$ cat config.mk
export PLATFORM = ihp-sg13g2
export DESIGN_NAME = ipdc_op_sequencer
export DESIGN_NICKNAME = d
export VERILOG_FILES = /design/src/rtl/ipdc_op_sequencer.sv
export SDC_FILE = /design/constraint.sdc
export NUM_CORES = 1
export LEC_CHECK = 0
export ABC_AREA = 1
export ABC_CLOCK_PERIOD_IN_PS = 1100
export BUFFER_PORTS_ARGS = -buffer_cell sg13g2_buf_2
export CORE_UTILIZATION = 26
export CTS_BUF_LIST = sg13g2_buf_4
export DETAILED_ROUTE_END_ITERATION = 8
export PLACE_DENSITY_LB_ADDON = 0.08
export SKIP_LAST_GASP = 1
export SLEW_MARGIN = 20
export SYNTH_ARGS = -nofsm -noshare
export SYNTH_HDL_FRONTEND = slang
export SYNTH_SLANG_ARGS = --single-unit
$ cat constraint.sdc
create_clock -name i_clk -period 1.1 [get_ports i_clk]
set_input_delay 0 -clock i_clk [delete_from_list [all_inputs] [get_ports i_clk]]
set_output_delay 0 -clock i_clk [all_outputs]
set_load 0.02 [all_outputs]
$ cat src/rtl/ipdc_op_sequencer.sv
// Queues host op commands and issues them one at a time to ipdc, streaming load pixels
// and waiting for ipdc completion beats before the next op; reports done and sticky errors.
module ipdc_op_sequencer #(
  parameter int FIFO_DEPTH = 4,
  parameter int PIX_COUNT  = 64,
  parameter int DISP_BEATS = 16,
  parameter int TIMEOUT    = 255
) (
  input  logic        i_clk,
  input  logic        i_rst_n,
  input  logic        i_cmd_valid,
  input  logic [2:0]  i_cmd_mode,
  output logic        o_cmd_ready,
  input  logic        i_pix_valid,
  input  logic [23:0] i_pix_data,
  output logic        o_pix_ready,
  output logic        o_op_valid,
  output logic [2:0]  o_op_mode,
  output logic        o_in_valid,
  output logic [23:0] o_in_data,
  input  logic        i_in_ready,
  input  logic        i_out_valid,
  output logic        o_busy,
  output logic        o_done,
  output logic [2:0]  o_done_mode,
  output logic [1:0]  o_err,
  input  logic        i_err_clr
);

  localparam int AW = $clog2(FIFO_DEPTH);
  localparam int CW = AW + 1;
  localparam int PW = $clog2(PIX_COUNT) + 1;
  localparam int BW = $clog2(DISP_BEATS) + 1;
  localparam int TW = $clog2(TIMEOUT + 1);

  typedef enum logic [2:0] {
    S_IDLE,
    S_ISSUE,
    S_LOAD,
    S_WAIT,
    S_DONE
  } state_t;

  state_t        r_state;
  logic [2:0]    r_fifo [FIFO_DEPTH];
  logic [AW-1:0] r_wr_ptr;
  logic [AW-1:0] r_rd_ptr;
  logic [CW-1:0] r_count;
  logic [2:0]    r_cur_mode;
  logic [BW-1:0] r_exp;
  logic [PW-1:0] r_pix_cnt;
  logic [BW-1:0] r_beat_cnt;
  logic [TW-1:0] r_to_cnt;
  logic          r_op_valid;
  logic [2:0]    r_op_mode;
  logic          r_done;
  logic [2:0]    r_done_mode;
  logic [1:0]    r_err;

  logic w_push;
  logic w_pop;
  logic w_load;
  logic w_pix_acc;
  logic w_last_pix;
  logic w_beat;
  logic w_last_beat;
  logic w_timeout;
  logic w_spur;

  // Ready depends only on the registered count, so a full FIFO refuses a push even while popping.
  assign o_cmd_ready = (r_count < CW'(FIFO_DEPTH));
  assign w_push      = i_cmd_valid & o_cmd_ready;
  assign w_pop       = (r_state == S_IDLE) && (r_count != '0) && i_in_ready;

  assign w_load      = (r_state == S_LOAD);
  assign o_pix_ready = w_load & i_in_ready;
  assign o_in_valid  = w_load & i_pix_valid & i_in_ready;
  assign o_in_data   = o_in_valid ? i_pix_data : '0;
  assign w_pix_acc   = o_in_valid;
  assign w_last_pix  = w_pix_acc && (r_pix_cnt == PW'(PIX_COUNT - 1));

  assign w_beat      = (r_state == S_WAIT) && i_out_valid;
  assign w_last_beat = w_beat && ((r_beat_cnt + BW'(1)) == r_exp);
  // A beat in the same cycle always rescues the op from timing out.
  assign w_timeout   = (r_state == S_WAIT) && !i_out_valid && (r_to_cnt == TW'(TIMEOUT - 1));
  assign w_spur      = i_out_valid && (r_state != S_WAIT);

  assign o_busy      = (r_state != S_IDLE) || (r_count != '0);
  assign o_op_valid  = r_op_valid;
  assign o_op_mode   = r_op_mode;
  assign o_done      = r_done;
  assign o_done_mode = r_done_mode;
  assign o_err       = r_err;

  always_ff @(posedge i_clk) begin
    if (w_push) begin
      r_fifo[r_wr_ptr] <= i_cmd_mode;
    end
  end

  always_ff @(posedge i_clk or negedge i_rst_n) begin
    if (!i_rst_n) begin
      r_wr_ptr <= '0;
      r_rd_ptr <= '0;
      r_count  <= '0;
    end else begin
      if (w_push) begin
        r_wr_ptr <= r_wr_ptr + AW'(1);
      end
      if (w_pop) begin
        r_rd_ptr <= r_rd_ptr + AW'(1);
      end
      r_count <= r_count + CW'(w_push) - CW'(w_pop);
    end
  end

  always_ff @(posedge i_clk or negedge i_rst_n) begin
    if (!i_rst_n) begin
      r_state     <= S_IDLE;
      r_cur_mode  <= '0;
      r_exp       <= '0;
      r_pix_cnt   <= '0;
      r_beat_cnt  <= '0;
      r_to_cnt    <= '0;
      r_op_valid  <= 1'b0;
      r_op_mode   <= '0;
      r_done      <= 1'b0;
      r_done_mode <= '0;
      r_err       <= '0;
    end else begin
      r_op_valid  <= 1'b0;
      r_op_mode   <= '0;
      r_done      <= 1'b0;
      r_done_mode <= '0;
      r_err       <= (i_err_clr ? 2'b00 : r_err) | {w_spur, w_timeout};
      case (r_state)
        S_IDLE: begin
          if (w_pop) begin
            r_cur_mode <= r_fifo[r_rd_ptr];
            r_op_valid <= 1'b1;
            r_op_mode  <= r_fifo[r_rd_ptr];
            r_state    <= S_ISSUE;
          end
        end
        S_ISSUE: begin
          r_beat_cnt <= '0;
          r_to_cnt   <= '0;
          r_pix_cnt  <= '0;
          if (r_cur_mode == 3'd0) begin
            r_state <= S_LOAD;
          end else begin
            r_exp   <= (r_cur_mode <= 3'd4) ? BW'(DISP_BEATS) : BW'(1);
            r_state <= S_WAIT;
          end
        end
        S_LOAD: begin
          if (w_last_pix) begin
            r_pix_cnt  <= '0;
            r_exp      <= BW'(1);
            r_beat_cnt <= '0;
            r_to_cnt   <= '0;
            r_state    <= S_WAIT;
          end else if (w_pix_acc) begin
            r_pix_cnt <= r_pix_cnt + PW'(1);
          end
        end
        S_WAIT: begin
          if (w_beat) begin
            r_beat_cnt <= r_beat_cnt + BW'(1);
            r_to_cnt   <= '0;
          end else if (r_to_cnt != TW'(TIMEOUT)) begin
            r_to_cnt <= r_to_cnt + TW'(1);
          end
          if (w_last_beat || w_timeout) begin
            r_done      <= 1'b1;
            r_done_mode <= r_cur_mode;
            r_state     <= S_DONE;
          end
        end
        S_DONE: begin
          r_state <= S_IDLE;
        end
        default: begin
          r_state <= S_IDLE;
        end
      endcase
    end
  end

endmodule

$ cat ihp-sg13g2_excerpts/config.mk
# Excerpt of ihp-sg13g2/config.mk
# The design's config.mk overrides what is set with ?=.
export DONT_USE_CELLS += \
sg13g2_lgcp_1 \
sg13g2_sighold \
sg13g2_slgcp_1 \
sg13g2_dfrbp_2
export IO_PLACER_V ?= Metal2
export IO_PLACER_H ?= Metal3
export MIN_ROUTING_LAYER    ?= Metal2
export MAX_ROUTING_LAYER    ?= Metal5
$ cat ihp-sg13g2_excerpts/tech.lef
# Excerpt of ihp-sg13g2/lef/sg13g2_tech.lef
LAYER Metal1
  TYPE ROUTING ;
  DIRECTION HORIZONTAL ;
  PITCH 0.42 ;
  WIDTH 0.16 ;
END Metal1
LAYER Metal2
  TYPE ROUTING ;
  DIRECTION VERTICAL ;
  PITCH 0.48 ;
  WIDTH 0.20 ;
END Metal2
LAYER Metal3
  TYPE ROUTING ;
  DIRECTION HORIZONTAL ;
  PITCH 0.42 ;
  WIDTH 0.20 ;
END Metal3
LAYER Metal4
  TYPE ROUTING ;
  DIRECTION VERTICAL ;
  PITCH 0.48 ;
  WIDTH 0.20 ;
END Metal4
LAYER Metal5
  TYPE ROUTING ;
  DIRECTION HORIZONTAL ;
  PITCH 0.42 ;
  WIDTH 0.20 ;
END Metal5
# Excerpt of ihp-sg13g2/lef/sg13g2_stdcell.lef
SITE CoreSite
  CLASS CORE ;
  SIZE 0.48 BY 3.78 ;
END CoreSite
$ cat ihp-sg13g2_excerpts/setRC.tcl
# Excerpt of ihp-sg13g2/setRC.tcl
# Resistance in kohm and capacitance in pF, per um of wire. Final timing uses extracted values instead.
set_layer_rc -layer Metal2 -resistance 2.53519E-03 -capacitance 1.69121E-04
set_layer_rc -layer Metal3 -resistance 1.54329E-03 -capacitance 1.82832E-04
set_layer_rc -layer Metal4 -resistance 6.31424E-04 -capacitance 1.66454E-04
set_layer_rc -layer Metal5 -resistance 6.84051E-04 -capacitance 8.57431E-05
set_wire_rc -signal -resistance 2.07259E-03 -capacitance 1.73072E-04
set_wire_rc -clock -resistance 2.48603E-03 -capacitance 1.44812E-04
$ cat ihp-sg13g2_excerpts/cells.lib
/* Parts of the Liberty data used for synthesis and timing (excerpt, values as in the source). It
   holds, for a selection of cell families, the type with the most total area after synthesis. Some
   cells of the worst setup path after synthesis are included. Some of that path's arcs have their
   delay table, with only the index points near the path's slews and loads. The other tables are
   samples, cut to their first index points. Everything else is left out. */
/* ihp-sg13g2/lib/sg13g2_stdcell_typ_1p20V_25C.lib */
library (sg13g2_stdcell_typ_1p20V_25C) {
  delay_model : table_lookup;
  capacitive_load_unit (1,pf);
  leakage_power_unit : "1pW";
  time_unit : "1ns";
  voltage_unit : "1V";
  nom_temperature : 25;
  nom_voltage : 1.2;
  operating_conditions (sg13g2_stdcell_typ_1p20V_25C) {
    process : 1;
    temperature : 25;
    voltage : 1.2;
  }
  power_lut_template (POWER_7x7ds1) {
    variable_1 : input_transition_time;
    variable_2 : total_output_net_capacitance;
  }
  lu_table_template (TIMING_DELAY_7x7ds1) {
    variable_1 : input_net_transition;
    variable_2 : total_output_net_capacitance;
  }
  power_lut_template (passive_POWER_7x1ds1) {
    variable_1 : input_transition_time;
  }
  cell (sg13g2_a21oi_2) {
    area : 14.5152;
    pin (Y) {
      direction : "output";
      function : "!((A1*A2)+B1)";
      max_capacitance : 0.6;
      timing () {
        related_pin : "A1";
        timing_sense : negative_unate;
        timing_type : combinational;
        cell_rise (TIMING_DELAY_7x7ds1) {
          index_1 ("0.0186, 0.0966, 0.174");
          index_2 ("0.001, 0.0468");
          values ( \
            "0.0426892, 0.17852", \
            "0.0672979, 0.210893", \
            "0.0802396, 0.238021" \
          );
        }
      }
    }
    pin (A1) {
      direction : "input";
      capacitance : 0.00581304;
    }
    pin (A2) {
      direction : "input";
      capacitance : 0.00608028;
    }
    pin (B1) {
      direction : "input";
      capacitance : 0.00564011;
    }
  }
  cell (sg13g2_dfrbpq_1) {
    area : 48.9888;
    cell_leakage_power : 510.516;
    pin (Q) {
      direction : "output";
      function : "IQ";
      max_capacitance : 0.3;
      timing () {
        related_pin : "CLK";
        timing_sense : non_unate;
        timing_type : rising_edge;
        cell_rise (TIMING_DELAY_7x7ds1) {
          index_1 ("0.0186, 0.0966");
          index_2 ("0.001, 0.0234");
          values ( \
            "0.156312, 0.221556", \
            "0.193883, 0.259702" \
          );
        }
      }
    }
    pin (CLK) {
      direction : "input";
      capacitance : 0.00276968;
      internal_power () {
        rise_power (passive_POWER_7x1ds1) {
          index_1 ("0.0186, 0.0966");
          values ( \
            "0.0110468, 0.0106605" \
          );
        }
      }
    }
    pin (D) {
      direction : "input";
      capacitance : 0.00141962;
    }
    pin (RESET_B) {
      direction : "input";
      capacitance : 0.00508666;
    }
    ff (IQ,IQN) {
      clear : "RESET_B'";
      clocked_on : "CLK";
      next_state : "D";
    }
  }
  cell (sg13g2_inv_1) {
    area : 5.4432;
    cell_leakage_power : 63.0032;
    pin (Y) {
      direction : "output";
      function : "!(A)";
      max_capacitance : 0.3;
    }
    pin (A) {
      direction : "input";
      capacitance : 0.00286745;
    }
  }
  cell (sg13g2_inv_2) {
    area : 7.2576;
    pin (Y) {
      direction : "output";
      function : "!(A)";
      max_capacitance : 0.6;
      timing () {
        related_pin : "A";
        timing_sense : negative_unate;
        timing_type : combinational;
        cell_rise (TIMING_DELAY_7x7ds1) {
          index_1 ("0.0186, 0.0966, 0.174");
          index_2 ("0.001, 0.0468, 0.078");
          values ( \
            "0.0178818, 0.0843021, 0.127549", \
            "0.0336635, 0.126716, 0.171697", \
            "0.0413265, 0.160105, 0.210484" \
          );
        }
      }
    }
    pin (A) {
      direction : "input";
      capacitance : 0.00567488;
    }
  }
  cell (sg13g2_nand2_1) {
    area : 7.2576;
    cell_leakage_power : 81.2456;
    pin (Y) {
      direction : "output";
      function : "!(A*B)";
      max_capacitance : 0.3;
      internal_power () {
        related_pin : "B";
        rise_power (POWER_7x7ds1) {
          index_1 ("0.0186, 0.0966");
          index_2 ("0.001, 0.0234, 0.039");
          values ( \
            "0.00191815, 0.00206323, 0.00203896", \
            "0.00176814, 0.00192937, 0.00193448" \
          );
        }
      }
    }
    pin (A) {
      direction : "input";
      capacitance : 0.00288593;
    }
    pin (B) {
      direction : "input";
      capacitance : 0.00297812;
    }
  }
  cell (sg13g2_nand3_1) {
    area : 9.072;
    pin (Y) {
      direction : "output";
      function : "!(A*B*C)";
      max_capacitance : 0.3;
      timing () {
        related_pin : "C";
        timing_sense : negative_unate;
        timing_type : combinational;
        cell_fall (TIMING_DELAY_7x7ds1) {
          index_1 ("0.0966, 0.174");
          index_2 ("0.001, 0.0234, 0.039");
          values ( \
            "0.0828929, 0.223763, 0.317191", \
            "0.099889, 0.250183, 0.344842" \
          );
        }
      }
    }
    pin (A) {
      direction : "input";
      capacitance : 0.00287977;
    }
    pin (B) {
      direction : "input";
      capacitance : 0.00300949;
    }
    pin (C) {
      direction : "input";
      capacitance : 0.00297917;
    }
  }
  cell (sg13g2_nor2b_2) {
    area : 12.7008;
    pin (Y) {
      direction : "output";
      function : "!(A+!B_N)";
      max_capacitance : 0.6;
      timing () {
        related_pin : "A";
        timing_sense : negative_unate;
        timing_type : combinational;
        cell_rise (TIMING_DELAY_7x7ds1) {
          index_1 ("0.0186, 0.0966, 0.174");
          index_2 ("0.001, 0.0468");
          values ( \
            "0.0307219, 0.166918", \
            "0.0513053, 0.202243", \
            "0.0617032, 0.235822" \
          );
        }
      }
    }
    pin (A) {
      direction : "input";
      capacitance : 0.00567165;
    }
    pin (B_N) {
      direction : "input";
      capacitance : 0.00268047;
    }
  }
  cell (sg13g2_o21ai_1) {
    area : 9.072;
    cell_leakage_power : 126.64;
    pin (Y) {
      direction : "output";
      function : "!((A1+A2)*B1)";
      max_capacitance : 0.3;
    }
    pin (A1) {
      direction : "input";
      capacitance : 0.00337155;
    }
    pin (A2) {
      direction : "input";
      capacitance : 0.0033406;
    }
    pin (B1) {
      direction : "input";
      capacitance : 0.00320963;
    }
  }
}
# Cells and area after synthesis, for the excerpt's cell types
synth_cells_by_type:
  columns: ["lib_cell", "n", "area_um2"]
  rows:
  - ["dfrbpq_1", 57, 2792.4]
  - ["nand2_1", 48, 348.4]
  - ["o21ai_1", 38, 344.7]
  - ["inv_1", 56, 304.8]
  - ["nand3_1", 21, 190.5]
  - ["nor2b_2", 3, 38.1]
  - ["a21oi_2", 1, 14.5]
  - ["inv_2", 2, 14.5]
  - ["types not in the excerpt (17)", 114, 1083.2]
  - ["total", 340, 5131.1]

# Worst setup path after synthesis, arc by arc
# Ideal clock, no wire load.
synth_path_start:
  kind: "reg-to-reg"
  launch_clk_at_ns: 0.0000
synth_path_arcs:
  columns: ["lib_cell", "arc", "edges", "input_slew_ns", "output_load_pF", "cell_delay_ns", "out_arrival_ns"]
  rows:
  - ["dfrbpq_1", "CLK->Q", "rise->rise", 0.0000, 0.0180, 0.1967, 0.1967]
  - ["inv_2", "A->Y", "rise->fall", 0.0823, 0.0054, 0.0386, 0.2352]
  - ["nor3_2", "C->Y", "fall->rise", 0.0256, 0.0177, 0.1240, 0.3592]
  - ["nand2_2", "A->Y", "rise->fall", 0.1476, 0.0083, 0.0784, 0.4376]
  - ["nor2b_2", "A->Y", "fall->rise", 0.0585, 0.0348, 0.1474, 0.5850]
  - ["nand3_1", "C->Y", "rise->fall", 0.1615, 0.0057, 0.1283, 0.7133]
  - ["nand2_1", "A->Y", "fall->rise", 0.0815, 0.0114, 0.0774, 0.7908]
  - ["nand2_2", "A->Y", "rise->fall", 0.0662, 0.0170, 0.0800, 0.8707]
  - ["inv_2", "A->Y", "fall->rise", 0.0686, 0.0163, 0.0558, 0.9266]
  - ["nand2_2", "A->Y", "rise->fall", 0.0485, 0.0059, 0.0473, 0.9739]
  - ["a21oi_2", "A1->Y", "fall->rise", 0.0371, 0.0014, 0.0498, 1.0236]
synth_capture:
  arrival_time_ns: 1.0236
  required_time_ns: 0.9792
  path_slack_ns: -0.0444

==> reports/results.ini <==
[run_status]
status = finished, violations left
violations = fanout limit, setup timing

[grt]
grt_pass1_wl_um = 17600
antenna_found_initial = 0
grt_max_degree = 17
track_usage_pct = 5.07
grt_pass1_vias = 2853
grt_overflow = 0

[critical_path]
reg2regPathDepth = 10
crit_end = r_to_cnt[7]
path_depth = 10
required_ps = 1260
path_class = reg -> reg
path_buf_inv = 2
crit_top_cell = nand2_2
cp_slowest_cell = dfrbpq_2
crit_fanout = 4
cp.arrival_ps = 1350
r2r-end = r_to_cnt[7]
cp_slowest_stage_delay_ps = 190
crit_chain = nor3_2 > nand2_2 > nor2b_2 > buf_1 > nand3_1 > nand2_2 > nand2_2 > inv_2 > nand2_2 > a21oi_2
cpLargestDelayFamily = simple AND/OR/NAND/NOR gates
crit_start = r_state[2]
startpoint_type = flop
reg2reg_slack_ps = -90
cp-end-kind = flop
reg2reg_from = r_state[2]

[logic_synthesis]
ys_ff_latch = 57
seq_area_frac_synth_pct = 54.4
netlist_instances = 340
syn-cell-area_sq_um = 5130
yosys_warnings = 1
yosysUniqueCellTypes = 25
syn_avg_cell_area_sq_um = 15.1

[cells_and_area]
nFillCells = 1259
n_antenna_cell = 0
fin_nets = 555
area_delta_synth_final_pct = 42.6
final_util_pct = 38.4
fin_cells = 526
drive_above_1_share_pct = 31.4

[timing]
tightest_slew_ps = 241
skew_ps = 6.09
timing.final.crit_share_pct = 108
drv_fanout = 1
rsz0062_at_grt = true
fmax_mhz = 842
setup_viol = 45
hold_violations = 0
maxSlewHeadroom_pct = 90.4
layout_min_cycle_time_ps = 1190
setup_ws_ps = -87.1
drv_slew = 0
hold_ws_ps = 72.2

[routing]
wl_per_cell_um = 20.8
drt_wl_total_um = 10900
vias = 2654
first_pass_iters = 4
drc = 0
ant_nets = 0
avgViaCountPerCell = 5.05
drt_iter0_markers = 67

[die]
core_sq_um = 19100
core.rowCount = 36
initial_core_util_pct = 26.9
die_area_sq_um = 30800
die_h_um = 175
ioPinCount = 72
fp.dieW_um = 175
nWellTaps = 0

[pwr]
p_switching_w = 0.00195
pwr-share-comb_pct = 30.8
p_clk_share_pct = 15.5
p_per_area_nw_per_um2 = 983
p_leak_nw = 768
p_int_w = 0.00524
peakVddDrop_mv = 9.17
power_frac_seq_pct = 53.7
total_power_w = 0.00719
p_sw_share_pct = 27.1

[placed_design]
preCtsSetupSlack_ps = -20.1
dp.final_hpwl_um = 8500
placed_cells = 482
portBuffers = 71
gp_congestion = 0.452

[clock_tree]
clkSlewWorstSetupHoldPaths_ps = 40
cts_buffers = 17
insertion_delay_ps = 280
cts_tree = done
clock-sinks = 57
h-tree-depth = 4
clk_path_buf_depth = 2
cts-root-buf = buf_4

[min_path]
holdCritPathClass = in -> reg

[run]
cap_violations = 0

## layout by cell type (no fill, tap or decap), types with 6 or more instances in the layout
cell type / netlist / layout
a21oi_1: 22 / 19
buf_1: 4 / 63
buf_2: 1 / 70
buf_4: 0 / 18
buf_8: 0 / 12
dfrbpq_1: 57 / 54
dlygate4sd3_1: 0 / 6
inv_1: 56 / 60
nand2_1: 48 / 39
nand2_2: 6 / 15
nand3_1: 21 / 21
nor2_1: 22 / 16
nor2_2: 2 / 8
nor2b_1: 29 / 9
nor2b_2: 3 / 23
o21ai_1: 38 / 38
tiehi: 1 / 12
xnor2_1: 7 / 7
## per-stage QoR
step | TNS, ps | cell area, sq um
detailed placement | -66.8 | 6320
global placement | -325 | 6320
global route | -6610 | 7320
finish | -1480 | 7320
floorplan | -72.0 | 5220
CTS | -3350 | 6930
## how the worst min path moves through the flow
| stage | cells past startpoint | slack (ps) | from | endpoint |
|---|---|---|---|---|
| 4_1_cts | 4 | 60 | i_cmd_valid | r_wr_ptr[0] |
| 6_report | 4 | 70 | i_cmd_valid | r_wr_ptr[0] |
| 5_1_grt | 4 | 60 | i_cmd_valid | r_wr_ptr[0] |
| 3_5_place_dp | 2 | 160 | i_err_clr | o_err[1] |
| 3_3_place_gp | 2 | 160 | i_err_clr | o_err[1] |
| 2_1_floorplan | 1 | 80 | i_err_clr | o_err[1] |
## worst reg2reg max path, stage by stage (launching register included)
cell,delay [ps]
dfrbpq_2,190
nor3_2,130
nand2_2,80
nor2b_2,80
buf_1,90
nand3_1,140
nand2_2,100
nand2_2,100
inv_2,70
nand2_2,50
a21oi_2,60
## synth_stat cells (all sizes together)
cell type  count  area [sq um]
nor2          24           181
nor3           5          52.6
nand3b         1          12.7
nor2b         32           301
xnor2          7           102
a21o           4          50.8
nand3         21           191
dfrbpq        57          2790
nand2b         3          27.2
buf            5          38.1
nand4          4          43.5
xor2           2          29.0
inv           59           330
a21oi         23           214
o21ai         38           345
tiehi          1          7.26
nand2         54           414
## power by group through the flow
stage / Combinational [W] / Clock (W) / Sequential (W)
after floorplan: 0.00115 / 0 / 0.00388
after global placement: 0.00188 / 0 / 0.00390
after detailed placement: 0.00189 / 0 / 0.00390
after CTS: 0.00203 / 0.00116 / 0.00387
after global routing: 0.00250 / 0.00125 / 0.00391
final: 0.00222 / 0.00112 / 0.00386
## layout make-up
type / count / area, sq um / area share, %
clock buffer: 17 / 247 / 3.37
sequential: 57 / 2800 / 38.2
multi-input combinational: 218 / 2110 / 28.9
timing repair buffer: 156 / 1670 / 22.8
inverter: 59 / 363 / 4.96
clock inverter: 7 / 38.1 / 0.521
tie: 12 / 87.1 / 1.19
## layer usage
metal	up-vias	track usage, %	routed length (um)
Metal1	1481	-	-
Metal2	1161	12.9	6410
Metal5	-	0	0
Metal4	0	0	54
Metal3	12	7.93	4470
## what timing repair did
action	4_1_cts	5_1_grt
hold buffers	6	0
setup buffers	7	7
pin swaps	2	9
gates resized for setup	25	54
endpoints found under the setup margin	34	71
endpoints found under the hold margin	16	0
## flip-flops by register name (all words and copies together) (netlist names)
name / count
r_pix_cnt: 7
r_exp: 2
r_fifo: 12
r_cur_mode: 3
r_rd_ptr: 2
o_done: 1
r_wr_ptr: 2
r_to_cnt: 8
o_err: 2
o_done_mode: 3
o_op_mode: 3
o_op_valid: 1
r_beat_cnt: 5
r_count: 3
r_state: 3
## logic make-up after synthesis
family | after synthesis | synth area share [%]
flops | 57 | 54.4
other cells | 1 | 0.141
compound gates | 65 | 11.9
buf+inv | 64 | 7.18
simple gates | 144 | 23.8
xor+xnor | 9 | 2.55
Power figures use the tool's default switching activity.
